## config.mk

```make
export PLATFORM = ihp-sg13g2
export DESIGN_NAME = sync_barrier_ctrl
export DESIGN_NICKNAME = d
export VERILOG_FILES = /design/src/rtl/sync_ctrl_pkg.sv /design/src/rtl/sync_mask_table.sv /design/src/rtl/sync_barrier_ctrl.sv
export SDC_FILE = /design/constraint.sdc
export NUM_CORES = 2
export LEC_CHECK = 0
export BUFFER_PORTS_ARGS = -buffer_cell sg13g2_buf_2
export CAP_MARGIN = 20
export CORE_UTILIZATION = 50
export DETAILED_ROUTE_END_ITERATION = 12
export PLACE_DENSITY = 0.76
export SYNTH_ARGS = -nofsm -noshare
export SYNTH_HDL_FRONTEND = slang
export SYNTH_SLANG_ARGS = --single-unit
```

## constraint.sdc

```tcl
create_clock -name clk -period 8.4 [get_ports clk]
set_input_delay 1.68 -clock clk [delete_from_list [all_inputs] [get_ports clk]]
set_output_delay 1.68 -clock clk [all_outputs]
set_load 0.01 [all_outputs]
```

## src/rtl/sync_ctrl_pkg.sv

```systemverilog
// Shared types, error bit positions and bus helpers for the barrier sync controller.
package sync_ctrl_pkg;

    typedef enum logic [1:0] {
        ST_IDLE    = 2'd0,
        ST_COLLECT = 2'd1,
        ST_RELEASE = 2'd2
    } sync_state_e;

    // Bit positions inside the sticky error vector.
    localparam int ERR_MISMATCH  = 0;
    localparam int ERR_NONMEMBER = 1;
    localparam int ERR_TIMEOUT   = 2;
    localparam int ERR_OVERRUN   = 3;
    localparam int ERR_COUNT     = 4;

    // Upper bounds for the id-extraction helper: up to 32 cores with ids up to 16 bits.
    localparam int SB_MAX_ID_W = 16;
    localparam int SB_BUS_MAX  = 512;

    // Return core 'core' id field of width 'id_w' from the packed request bus.
    function automatic logic [SB_MAX_ID_W-1:0] sb_core_id(
        input logic [SB_BUS_MAX-1:0] bus,
        input int                    id_w,
        input int                    core
    );
        logic [SB_BUS_MAX-1:0] shifted_s;
        logic [SB_BUS_MAX-1:0] field_mask_s;
        shifted_s    = bus >> (id_w * core);
        field_mask_s = (SB_BUS_MAX'(1) << id_w) - SB_BUS_MAX'(1);
        return SB_MAX_ID_W'(shifted_s & field_mask_s);
    endfunction

endpackage

```

## src/rtl/sync_mask_table.sv

```systemverilog
// Host-written barrier membership table: one N_CORES-bit mask per barrier id.
module sync_mask_table #(
    parameter int N_CORES = 4,
    parameter int ADDR_W  = 8
) (
    input  logic               clk,
    input  logic               reset,
    input  logic               wr_en,
    input  logic [ADDR_W-1:0]  wr_addr,
    input  logic [N_CORES-1:0] wr_mask,
    input  logic [ADDR_W-1:0]  rd_addr,
    output logic [N_CORES-1:0] rd_mask
);

    localparam int DEPTH = 2 ** ADDR_W;

    logic [N_CORES-1:0] mem_r [DEPTH];

    // Table storage: cleared on reset, one entry written per strobe.
    always_ff @(posedge clk) begin
        if (!reset) begin
            for (int i = 0; i < DEPTH; i++) begin
                mem_r[i] <= '0;
            end
        end else if (wr_en) begin
            mem_r[wr_addr] <= wr_mask;
        end
    end

    assign rd_mask = mem_r[rd_addr];

endmodule

```

## src/rtl/sync_barrier_ctrl.sv

```systemverilog
// Barrier responder: collects per-core arrivals for one barrier id and
// releases all participating cores with a single-cycle ready pulse.
module sync_barrier_ctrl
    import sync_ctrl_pkg::*;
#(
    parameter int N_CORES            = 4,
    parameter int SYNC_BARRIER_WIDTH = 8,
    parameter int TIMEOUT_WIDTH      = 16,
    parameter int TIMEOUT_CYCLES     = 1000
) (
    input  logic                                  clk,
    input  logic                                  reset,
    input  logic [N_CORES-1:0]                    sync_enable,
    input  logic [N_CORES*SYNC_BARRIER_WIDTH-1:0] sync_barrier,
    output logic [N_CORES-1:0]                    sync_ready,
    input  logic                                  cfg_write_enable,
    input  logic [SYNC_BARRIER_WIDTH-1:0]         cfg_write_addr,
    input  logic [N_CORES-1:0]                    cfg_write_mask,
    input  logic                                  err_clear,
    output logic                                  busy,
    output logic [SYNC_BARRIER_WIDTH-1:0]         active_barrier,
    output logic                                  err_mismatch,
    output logic                                  err_nonmember,
    output logic                                  err_timeout,
    output logic                                  err_overrun
);

    localparam int W = SYNC_BARRIER_WIDTH;
    localparam logic [TIMEOUT_WIDTH-1:0] TIMEOUT_LAST = TIMEOUT_WIDTH'(TIMEOUT_CYCLES - 1);

    sync_state_e               state_r, state_n;
    logic [N_CORES-1:0]        arrived_r, arrived_n;
    logic [N_CORES-1:0]        active_mask_r, active_mask_n;
    logic [W-1:0]              active_id_r, active_id_n;
    logic [TIMEOUT_WIDTH-1:0]  cnt_r, cnt_n;
    logic [N_CORES-1:0]        ready_r, ready_n;
    logic                      busy_r;
    logic [ERR_COUNT-1:0]      err_r, err_set_s;

    logic [W-1:0]              core_id_s [N_CORES];
    logic                      lead_found_s;
    logic [W-1:0]              lead_id_s;
    logic [N_CORES-1:0]        table_mask_s;
    logic [W-1:0]              ref_id_s;
    logic [N_CORES-1:0]        ref_mask_s;
    logic [N_CORES-1:0]        match_s;
    logic                      mism_any_s;
    logic                      nonmem_any_s;
    logic                      timeout_hit_s;

    sync_mask_table #(
        .N_CORES (N_CORES),
        .ADDR_W  (W)
    ) u_mask_table (
        .clk     (clk),
        .reset   (reset),
        .wr_en   (cfg_write_enable),
        .wr_addr (cfg_write_addr),
        .wr_mask (cfg_write_mask),
        .rd_addr (lead_id_s),
        .rd_mask (table_mask_s)
    );

    // Unpack ids and pick the lowest-index requester as the lead core.
    always_comb begin
        lead_found_s = 1'b0;
        lead_id_s    = '0;
        for (int i = 0; i < N_CORES; i++) begin
            core_id_s[i] = W'(sb_core_id(SB_BUS_MAX'(sync_barrier), W, i));
            if (sync_enable[i] && !lead_found_s) begin
                lead_found_s = 1'b1;
                lead_id_s    = core_id_s[i];
            end else begin
                lead_found_s = lead_found_s;
            end
        end
    end

    // Classify each request against the barrier being formed or collected.
    always_comb begin
        if (state_r == ST_IDLE) begin
            ref_id_s   = lead_id_s;
            ref_mask_s = table_mask_s;
        end else begin
            ref_id_s   = active_id_r;
            ref_mask_s = active_mask_r;
        end
        match_s      = '0;
        mism_any_s   = 1'b0;
        nonmem_any_s = 1'b0;
        for (int i = 0; i < N_CORES; i++) begin
            if (!sync_enable[i]) begin
                match_s[i] = 1'b0;
            end else if (core_id_s[i] != ref_id_s) begin
                mism_any_s = 1'b1;
            end else if (!ref_mask_s[i]) begin
                nonmem_any_s = 1'b1;
            end else begin
                match_s[i] = 1'b1;
            end
        end
        timeout_hit_s = (TIMEOUT_CYCLES != 0) && (cnt_r == TIMEOUT_LAST);
    end

    // Next-state logic for the IDLE -> COLLECT -> RELEASE sequence.
    always_comb begin
        state_n       = state_r;
        arrived_n     = arrived_r;
        active_mask_n = active_mask_r;
        active_id_n   = active_id_r;
        cnt_n         = cnt_r;
        ready_n       = '0;
        err_set_s     = '0;
        case (state_r)
            ST_IDLE: begin
                if (|sync_enable) begin
                    err_set_s[ERR_MISMATCH]  = mism_any_s;
                    err_set_s[ERR_NONMEMBER] = nonmem_any_s || (table_mask_s == '0);
                    if (table_mask_s != '0) begin
                        state_n       = ST_COLLECT;
                        active_id_n   = lead_id_s;
                        active_mask_n = table_mask_s;
                        arrived_n     = match_s;
                        cnt_n         = '0;
                    end else begin
                        state_n = ST_IDLE;
                    end
                end else begin
                    state_n = ST_IDLE;
                end
            end
            ST_COLLECT: begin
                err_set_s[ERR_MISMATCH]  = mism_any_s;
                err_set_s[ERR_NONMEMBER] = nonmem_any_s;
                if (timeout_hit_s) begin
                    err_set_s[ERR_TIMEOUT] = 1'b1;
                    arrived_n = '0;
                    cnt_n     = '0;
                    state_n   = ST_IDLE;
                end else if (arrived_r == active_mask_r) begin
                    ready_n = active_mask_r;
                    state_n = ST_RELEASE;
                end else begin
                    arrived_n = arrived_r | match_s;
                    cnt_n     = cnt_r + TIMEOUT_WIDTH'(1);
                end
            end
            ST_RELEASE: begin
                err_set_s[ERR_OVERRUN] = |sync_enable;
                arrived_n = '0;
                cnt_n     = '0;
                state_n   = ST_IDLE;
            end
            default: begin
                arrived_n = '0;
                cnt_n     = '0;
                state_n   = ST_IDLE;
            end
        endcase
    end

    // State, datapath and registered outputs; sticky errors give set priority over clear.
    always_ff @(posedge clk) begin
        if (!reset) begin
            state_r       <= ST_IDLE;
            arrived_r     <= '0;
            active_mask_r <= '0;
            active_id_r   <= '0;
            cnt_r         <= '0;
            ready_r       <= '0;
            busy_r        <= 1'b0;
            err_r         <= '0;
        end else begin
            state_r       <= state_n;
            arrived_r     <= arrived_n;
            active_mask_r <= active_mask_n;
            active_id_r   <= active_id_n;
            cnt_r         <= cnt_n;
            ready_r       <= ready_n & active_mask_r;
            busy_r        <= (state_n != ST_IDLE);
            err_r         <= (err_r & ~{ERR_COUNT{err_clear}}) | err_set_s;
        end
    end

    assign sync_ready     = ready_r;
    assign busy           = busy_r;
    assign active_barrier = active_id_r;
    assign err_mismatch   = err_r[ERR_MISMATCH];
    assign err_nonmember  = err_r[ERR_NONMEMBER];
    assign err_timeout    = err_r[ERR_TIMEOUT];
    assign err_overrun    = err_r[ERR_OVERRUN];

endmodule

```

==> results.sh <==
export IMPL_min_path_type="flop to flop"
export IMPL_timing_final_crit_period_ps=5710
export IMPL_synthSimpleGateAreaFrac_pct=17.8
export IMPL_rr_worst_depth=11
export IMPL_first_pass_iters=6
export IMPL_wire_per_inst_um=35.3
export IMPL_initial_core_util_pct=50.3
export IMPL_antenna_found_initial=0
export IMPL_crit_path_frequent_cell="buf_1"
export IMPL_fin_util_pct=57.0
export IMPL_fp_dieW_um=483
export IMPL_hold_end="u_mask_table.mem_r[53][1]$_SDFFCE_PN0P_"
export IMPL_ff2ff_setup_slack_ps=5520
export IMPL_clkPwrFrac_pct=38.5
export IMPL_ys_seq_area_share_pct=52.0
export IMPL_antenna_cells=0
export IMPL_portBuffers=68
export IMPL_die_area_um2=233000
export IMPL_holdBufCountCts=0
export IMPL_final_common_cell="o21ai_1"
export IMPL_antenna_left=0
export IMPL_setup_worst_path_class="input pin to flop"
export IMPL_cts_path_max_buffers=4
export IMPL_hold_slack_ps=284
export IMPL_core_area_um2=200000
export IMPL_drc=0
export IMPL_p_int_mw=10.6
export IMPL_synth_area_leaders="dfrbpq_1 (52%), o21ai_1 (9.8%), mux4_1 (8.9%)"
export IMPL_totalWireLength_um=239000
export IMPL_clock_skew_final_ps=16.0
export IMPL_p_leak_nw=6040
export IMPL_p_per_area_nw_per_um2=112
export IMPL_crit_slowest_cell="buf_1"
export IMPL_drive_gt1_share_pct=4.19
export IMPL_hold_path_depth=2
export IMPL_synth_mux_area_share_pct=9.56
export IMPL_tightest_slew_ps=1990
export IMPL_grt_pass1_wl_um=348000
export IMPL_htreeDepth=5
export IMPL_failed_checks="max-fanout violations"
export IMPL_synth_area_per_cell_um2=17.7
export IMPL_vias=46189
export IMPL_yosys_warnings=1
export IMPL_synth_compound_gate_area_share_pct=12.3
export IMPL_switching_share_pct=17.3
export IMPL_p_seq_share_pct=54.3
export IMPL_power_total_mw=12.8
export IMPL_insertion_delay_ps=420
export IMPL_arrival_ps=5980
export IMPL_overflow=0
export IMPL_numCtsBuffers=183
export IMPL_slew_headroom_pct=20.4
export IMPL_p_sw_mw=2.21
export IMPL_fin_cells=6771
export IMPL_min_from="u_mask_table.mem_r[53][1]$_SDFFCE_PN0P_"
export IMPL_setup_tns_final_ps=0
export IMPL_synth_xor_area_share_pct=0.491
export IMPL_cap_violations=0
export IMPL_crit_path_max_incr_delay_ps=310
export IMPL_grt_max_degree=17
export IMPL_synth_comb_area_leader="simple AND/OR/NAND/NOR gates"
export IMPL_drt_initial_drc_count=3961
export IMPL_report_final_slew_viol_count=0
export IMPL_areaGrowthSynthToFinish_pct=13.3
export IMPL_die_h_um=483
export IMPL_fin_nets=6817
export IMPL_track_usage_pct=12.8
export IMPL_grt_pass1_vias=44261
export IMPL_critPathLaunchType="input pin"
export IMPL_drv_fanout=1
export IMPL_cp_required_ps=8670
export IMPL_cp_end_kind="flop"
export IMPL_taps=0
export IMPL_cts_sinks=1067
export IMPL_regToRegStartpoint="u_mask_table.mem_r[251][2]$_SDFFCE_PN0P_"
export IMPL_root_buffer="buf_16"
export IMPL_rows=118
export IMPL_max_freq_ghz=0.175
export IMPL_worstPathMaxFanout=8
export IMPL_timing_rr_end="cnt_r[9]$_SDFFE_PN0P_"
export IMPL_routed_via_density=6.82
export IMPL_synth_area_um2=100000
export IMPL_synthDistinctLibCells=39
export IMPL_hold_viol=0
export IMPL_p_comb_share_pct=7.2
export IMPL_grt_setup_unrepaired="false"
export IMPL_period_share_pct=67.9
export IMPL_yosysTopAreaCellShare_pct=52.0
export IMPL_gp_congestion=0.540
export IMPL_setup_viol=0
export IMPL_status="complete, but fails checks"
export IMPL_path_cells="buf_2, buf_1, buf_1, nor2_1, a21oi_2, and2_1, buf_1, buf_1, nor2_2, buf_1, a22oi_1, a21oi_1, nor3_1, a22oi_1, o21ai_1, and4_1, buf_1, o21ai_1, buf_1, a221oi_1"
export IMPL_postCtsSetupBuffers=0
export IMPL_cts_tree="built"
export IMPL_ctsResizeCount=0
export IMPL_pin_count=69
export IMPL_ys_ff_latch=1067
export IMPL_ir_drop_mv=4.36
export IMPL_syn_inst=5664
export IMPL_place_hpwl_um=182000
export IMPL_place_inst=6580
export IMPL_path_clk_slew_ps=20
export IMPL_synth_largest_area_cell="dfrbpq_1"
export IMPL_final_cell_mix="o21ai_1 (1,090), dfrbpq_1 (1,067), tiehi (1,067)"
-- state kept, by name, summed over array words and instances, names as in the netlist --
name                cells
active_barrier          8
active_mask_r           4
arrived_r               4
busy                    1
cnt_r                  16
err_r                   4
state_r                 2
sync_ready              4
u_mask_table.mem_r   1024
-- cells by family after synthesis --
group           after synthesis
simple gates               2181
compound gates             1315
flops                      1067
buf+inv                     794
mux                         272
xor+xnor                     34
other cells                   1
-- cell usage after synthesis --
master    count
or4_1         1
inv_1        25
a21oi_1      78
buf_1       615
tiehi         1
inv_2         1
and4_1       10
dfrbpq_1   1067
nand2_1    1018
nor4_1       15
buf_2        32
mux2_1       38
nor3_2        3
o21ai_1    1090
and3_1        8
nand4_1      23
a221oi_1     39
nor3_1       46
nor2b_2       1
xnor2_1       7
nand2_2       5
buf_8        73
nor2b_1      47
buf_4        34
nand2b_1     21
a22oi_1      86
nor2_1      164
nor4_2        2
or3_1         1
or2_1        10
a21oi_2       6
nand3_1     733
nor2_2        5
a21o_1       16
buf_16       14
nand3b_1     15
mux4_1      234
xor2_1       27
and2_1       53
-- power by group through the flow --
stage,clock network (mW),logic [mW],registers [mW]
final,4.93,0.923,6.94
after global routing,5.09,0.979,6.94
after CTS,4.90,0.896,6.94
after detailed placement,0,0.893,6.99
after global placement,0,0.883,6.99
after floorplan,0,0.738,6.98
-- critical path, delay by kind of cell --
family / cells / cell delay (ps)
compound gates: 7 / 1430
simple gates: 5 / 1170
buf+inv: 8 / 1700
-- area by class of cell --
type	instances	area [µm²]
Fill cell	10217	86000
Sequential cell	1067	52300
Multi-Input combinational cell	3802	40400
Clock buffer	190	8600
Tie cell	1067	7740
Timing Repair Buffer	618	4610
Inverter	26	143
Clock inverter	1	7.26
-- how the worst max path moves through the flow --
| stage | startpoint | end | slack (ps) |
|---|---|---|---|
| after floorplan | sync_enable[2] | cnt_r[9]$_SDFFE_PN0P_ | 4490 |
| after global placement | sync_enable[1] | cnt_r[7]$_SDFFE_PN0P_ | 2210 |
| after detailed placement | sync_enable[1] | cnt_r[9]$_SDFFE_PN0P_ | 2180 |
| after CTS | sync_enable[1] | cnt_r[9]$_SDFFE_PN0P_ | 2700 |
| after global routing | sync_enable[1] | cnt_r[9]$_SDFFE_PN0P_ | 2470 |
| final | sync_enable[0] | cnt_r[9]$_SDFFE_PN0P_ | 2690 |
-- per-layer routing --
| metal | global-route usage [%] | wire (µm) |
|---|---|---|
| Metal2 | 30.0 | 112000 |
| Metal3 | 20.5 | 106000 |
| Metal4 | 1.29 | 19000 |
| Metal5 | 0.239 | 1710 |
-- stage by stage --
step                worst slack [ps]  area (µm²)
floorplan                       4490      108000
detailed placement              2180      105000
CTS                             2700      114000
global placement                2210      105000
global route                    2470      114000
finish                          2690      114000
Power figures use the tool's default switching activity.
